**src/rtl/apb3_stream_requester.sv**
```systemverilog
// apb3_stream_requester
//   Turns a valid/ready command stream into single APB3 transfers. Each result
//   comes back on a valid/ready response stream. PREADY wait states are
//   supported, and an optional timeout aborts a transfer that the completer
//   never finishes.
//
// Ports
//   clk, rst_n                     clock (rising edge), async active-low reset
//   cmd_valid/cmd_ready            command handshake
//   cmd_addr/cmd_write/cmd_wdata   command payload
//   rsp_valid/rsp_ready            response handshake
//   rsp_rdata/rsp_error/rsp_timeout response payload
//   paddr/pselx/penable/pwrite/pwdata  APB3 request (registered)
//   pready/prdata/pslverr          APB3 completer reply
//
// state  | meaning
// -------+-----------------------------------------------------------
// IDLE   | ready for a command; cmd_ready high
// SETUP  | APB setup phase, pselx=1 penable=0, one cycle
// ACCESS | APB access phase, waiting for pready or timeout
// RESP   | response held on rsp_* until rsp_ready
module apb3_stream_requester #(
   parameter int AddressWidth  = 20,
   parameter int DataWidth     = 32,
   parameter int TimeoutCycles = 0
) (
   input  logic                    clk,
   input  logic                    rst_n,
   input  logic                    cmd_valid,
   output logic                    cmd_ready,
   input  logic [AddressWidth-1:0] cmd_addr,
   input  logic                    cmd_write,
   input  logic [DataWidth-1:0]    cmd_wdata,
   output logic                    rsp_valid,
   input  logic                    rsp_ready,
   output logic [DataWidth-1:0]    rsp_rdata,
   output logic                    rsp_error,
   output logic                    rsp_timeout,
   output logic [AddressWidth-1:0] paddr,
   output logic                    pselx,
   output logic                    penable,
   output logic                    pwrite,
   output logic [DataWidth-1:0]    pwdata,
   input  logic                    pready,
   input  logic [DataWidth-1:0]    prdata,
   input  logic                    pslverr
);

   localparam bit TimeoutEn = (TimeoutCycles != 0);
   localparam int CntW      = TimeoutEn ? $clog2(TimeoutCycles + 1) : 1;
   localparam logic [CntW-1:0] CntLast = CntW'(TimeoutEn ? TimeoutCycles - 1 : 0);

   typedef enum logic [1:0] {IDLE, SETUP, ACCESS, RESP} state_t;

   state_t                  state_q;
   logic [CntW-1:0]         cnt_q;
   logic [AddressWidth-1:0] paddr_q;
   logic                    pselx_q;
   logic                    penable_q;
   logic                    pwrite_q;
   logic [DataWidth-1:0]    pwdata_q;
   logic                    rsp_valid_q;
   logic [DataWidth-1:0]    rsp_rdata_q;
   logic                    rsp_error_q;
   logic                    rsp_timeout_q;

   always_ff @(posedge clk or negedge rst_n) begin
      if (!rst_n) begin
         state_q       <= IDLE;
         cnt_q         <= '0;
         paddr_q       <= '0;
         pselx_q       <= 1'b0;
         penable_q     <= 1'b0;
         pwrite_q      <= 1'b0;
         pwdata_q      <= '0;
         rsp_valid_q   <= 1'b0;
         rsp_rdata_q   <= '0;
         rsp_error_q   <= 1'b0;
         rsp_timeout_q <= 1'b0;
      end else begin
         case (state_q)
            IDLE: begin
               if (cmd_valid) begin
                  paddr_q   <= cmd_addr;
                  pwrite_q  <= cmd_write;
                  pwdata_q  <= cmd_write ? cmd_wdata : '0;
                  pselx_q   <= 1'b1;
                  penable_q <= 1'b0;
                  state_q   <= SETUP;
               end
            end
            SETUP: begin
               penable_q <= 1'b1;
               cnt_q     <= '0;
               state_q   <= ACCESS;
            end
            ACCESS: begin
               if (pready) begin
                  rsp_rdata_q   <= pwrite_q ? '0 : prdata;
                  rsp_error_q   <= pslverr;
                  rsp_timeout_q <= 1'b0;
                  rsp_valid_q   <= 1'b1;
                  pselx_q       <= 1'b0;
                  penable_q     <= 1'b0;
                  state_q       <= RESP;
               end else if (TimeoutEn && cnt_q == CntLast) begin
                  // cnt_q counts ACCESS cycles already spent, so this is the last allowed one
                  rsp_rdata_q   <= '0;
                  rsp_error_q   <= 1'b1;
                  rsp_timeout_q <= 1'b1;
                  rsp_valid_q   <= 1'b1;
                  pselx_q       <= 1'b0;
                  penable_q     <= 1'b0;
                  state_q       <= RESP;
               end else if (cnt_q != '1) begin
                  cnt_q <= cnt_q + CntW'(1);
               end
            end
            RESP: begin
               if (rsp_ready) begin
                  rsp_valid_q <= 1'b0;
                  state_q     <= IDLE;
               end
            end
            default: state_q <= IDLE;
         endcase
      end
   end

   // Gate with rst_n so that no command is accepted while reset is held.
   assign cmd_ready   = rst_n & (state_q == IDLE);
   assign paddr       = paddr_q;
   assign pselx       = pselx_q;
   assign penable     = penable_q;
   assign pwrite      = pwrite_q;
   assign pwdata      = pwdata_q;
   assign rsp_valid   = rsp_valid_q;
   assign rsp_rdata   = rsp_rdata_q;
   assign rsp_error   = rsp_error_q;
   assign rsp_timeout = rsp_timeout_q;

endmodule

```
**config.mk**
```make
export PLATFORM = asap7
export DESIGN_NAME = apb3_stream_requester
export DESIGN_NICKNAME = d
export VERILOG_FILES = /design/src/rtl/apb3_stream_requester.sv
export SDC_FILE = /design/constraint.sdc
export NUM_CORES = 1
export LEC_CHECK = 0
export BUFFER_PORTS_ARGS = -buffer_cell BUFx4_ASAP7_75t_R
export CAP_MARGIN = 20
export CORE_ASPECT_RATIO = 1.4
export CORE_MARGIN = 1
export CORE_UTILIZATION = 47
export CORNER = BC
export DETAILED_ROUTE_END_ITERATION = 8
export MAX_ROUTING_LAYER = M5
export PLACE_DENSITY_LB_ADDON = 0.05
export SLEW_MARGIN = 10
export SYNTH_ARGS = -nofsm -noshare
export SYNTH_HDL_FRONTEND = slang
export SYNTH_SLANG_ARGS = --single-unit
export TNS_END_PERCENT = 30
```
**constraint.sdc**
```tcl
# times in ps, capacitances in fF
create_clock -name clk -period 170 [get_ports clk]
set_clock_uncertainty 5 [all_clocks]
set_input_delay 25.5 -clock clk [delete_from_list [all_inputs] [get_ports clk]]
set_output_delay 25.5 -clock clk [all_outputs]
set_load 3 [all_outputs]
```
==> flow_summary.json <==
{
  "status": "finished with violations",
  "violations": "negative setup slack",
  "drt_iter0_drc": 81,
  "grt_pass1_wl_um": 2380,
  "htree_levels": 3,
  "drt-m2-wl_um": 504,
  "die_height_um": 15.7,
  "crit_arrival_ps": 144,
  "async_flop_share_pct": 100,
  "rows": 50,
  "netlist_area_um2": 63.2,
  "nFillCells": 694,
  "die_w_um": 11.8,
  "area.growth.synth_to_final_pct": 48.3,
  "worstSkewPairLatency_ps": 48,
  "leakage_nw": 50.1,
  "num_io_pins": 182,
  "wire_per_inst_um": 1.71,
  "finalCritPeriodShare_pct": 103,
  "critPathCaptureType": "output pin",
  "whs_ps": 0.0500,
  "routed_wl_um": 1490,
  "cp_top_family": "flip-flops",
  "tns_ps": -4.91,
  "cp.buffers_inverters": 2,
  "cp_cell_sequence": "BUFx6f > AND3x1 > BUFx4f",
  "start_util_pct": 47.9,
  "cts.path.max_buffers": 2,
  "core_area_um2": 132,
  "total_power_mw": 4.48,
  "vias": 5028,
  "min_path_type": "input pin to asynchronous set/reset pin",
  "grtUsageTotal_pct": 13.1,
  "layout.area.seq_um2": 34.5,
  "first_pass_iters": 2,
  "hold_violations": 0,
  "hpwl_um": 1080,
  "avgSynthCellArea_um2": 0.145,
  "critPathKind": "flop to output pin",
  "cts_tree": "built",
  "peakVddDrop_mv": 13.7,
  "antenna_cells": 0,
  "dieArea_um2": 186,
  "cts_num_sinks": 91,
  "yosysWarnings": 1,
  "ys_ff_latch": 91,
  "dr_wl_m4_um": 150,
  "final_common_cell": "BUFx4",
  "cp-start-kind": "flop",
  "ant_nets": 0,
  "dpl_cell_area_um2": 86.9,
  "ys.flop_type": "DFFASRHQNx1",
  "path_max_fanout": 2,
  "setup_viol_count_final": 1,
  "drcViolationCount": 0,
  "critPathMaxStageDelay_ps": 47,
  "grt_max_degree": 49,
  "cts_made_buffers": 9,
  "multi_input_area_um2": 21.2,
  "seq_area_frac_synth_pct": 54.6,
  "drive_above_1_share_pct": 54.3,
  "fmax_mhz": 5720,
  "place_congestion": 0.602,
  "final_area_um2": 93.8,
  "power.density_mw_per_mm2": 47700,
  "slew_viol_final": 0,
  "fin_crit_ps": 175,
  "grt_overflow": 0,
  "pre_cts_ws_ps": 11.4,
  "port_buffers": 180,
  "ys_types": 23,
  "rsz0062_at_grt": "yes",
  "clkTransAtPathRegs_ps": 20,
  "relSlewSlack_pct": 61.3,
  "maxCapViolCount": 0,
  "setup_slack_ps": -4.91,
  "crit_required_ps": 140,
  "tightest_slew_ps": 124,
  "layout.nets": 857,
  "grt_pass1_vias": 5091,
  "wl_m3_um": 713,
  "final_cell_mix": "189 x BUFx4, 91 x INVx1, 91 x DFFASRHQNx1, 91 x TIEHIx1, 58 x BUFx2",
  "vias_per_cell": 5.77,
  "slowest_stage": "DFFASRHQNx1",
  "netlist_instances": 436,
  "cts_root_buf": "BUFx4"
}
stage by stage:
step	utilization (%)	instances
after floorplan	-	526
after global placement	65.8	792
after detailed placement	65.8	792
after CTS	70.2	858
after global routing	71.1	871
final	71.1	871
final timing paths:
check / start / to / slack, ps / cells after the start
worst max-delay path: state_q[1] / cmd_ready / -5 / 3
worst min-delay path: rst_n / rsp_rdata[8] / 0.05 / 2
worst max register to register: state_q[0] / pwdata[21] / 3 / 5
worst min register to register: penable / penable / 36 / 1
max in group asynchronous: rst_n / pwdata[31] / 126 / 2
min in group clk: pslverr / rsp_error / 5 / 3
cells in the mapped netlist, types with 2 or more instances:
| master | number | area, µm² |
|---|---|---|
| BUFx5 | 3 | 0.350 |
| AND3x1 | 33 | 2.89 |
| NAND2x2 | 2 | 0.292 |
| DFFASRHQNx1 | 91 | 34.5 |
| AO21x1 | 8 | 0.700 |
| AO21x2 | 50 | 5.10 |
| BUFx12f | 6 | 1.57 |
| INVx1 | 91 | 3.98 |
| BUFx2 | 18 | 1.31 |
| OR3x1 | 33 | 2.89 |
| AND2x2 | 55 | 4.81 |
| OA21x2 | 35 | 3.57 |
layer usage:
metal	GRT usage (%)	up-vias	share of wire, %
M1	-	1921	-
M2	20.6	2649	34
M3	19.6	341	48
M4	3.65	117	10
M5	5.66	0	8.3
M6	-	0	0
M7	-	-	0
cell families (layout without fill, tap and decap cells):
logic type / after synthesis / count (layout) / synth area share [%]
other: 2 / 92 / 0.138
flip-flops: 91 / 91 / 54.6
AO/OA/AOI/OAI: 96 / 96 / 15.4
buffers and inverters: 120 / 365 / 11.8
AND/OR/NAND/NOR: 127 / 127 / 18.1
flip-flops by register name (all words and copies together) (netlist names):
signal,cells
rsp_error,1
paddr,20
rsp_valid,1
pwdata,32
rsp_rdata,32
state_q,2
pselx,1
penable,1
pwrite,1
report_power, final:
part	leakage (nW)	internal, mW	switching [mW]
clock	1.53	0.255	0.273
sequential	10.4	1.31	0.118
combinational	38.2	1.37	1.15
total	50.1	2.94	1.54
layout make-up:
class	count	area share, %
tie	92	4.29
clock inverter	2	0.202
clock buffer	14	1.82
tap	100	3.11
inverter	91	4.25
sequential	91	36.8
multi-input combinational	223	22.6
timing repair buffer	258	26.9
repair_timing:
action                                  in CTS  in global routing
resized for setup                            2                  2
hold buffers                                44                 11
endpoints found under the setup margin       1                 54
setup buffers                                5                  2
cloned                                       1                  2
pin swaps                                    1                  1
endpoints found under the hold margin       44                 11
No activity file was read; power rests on OpenSTA's default activity.
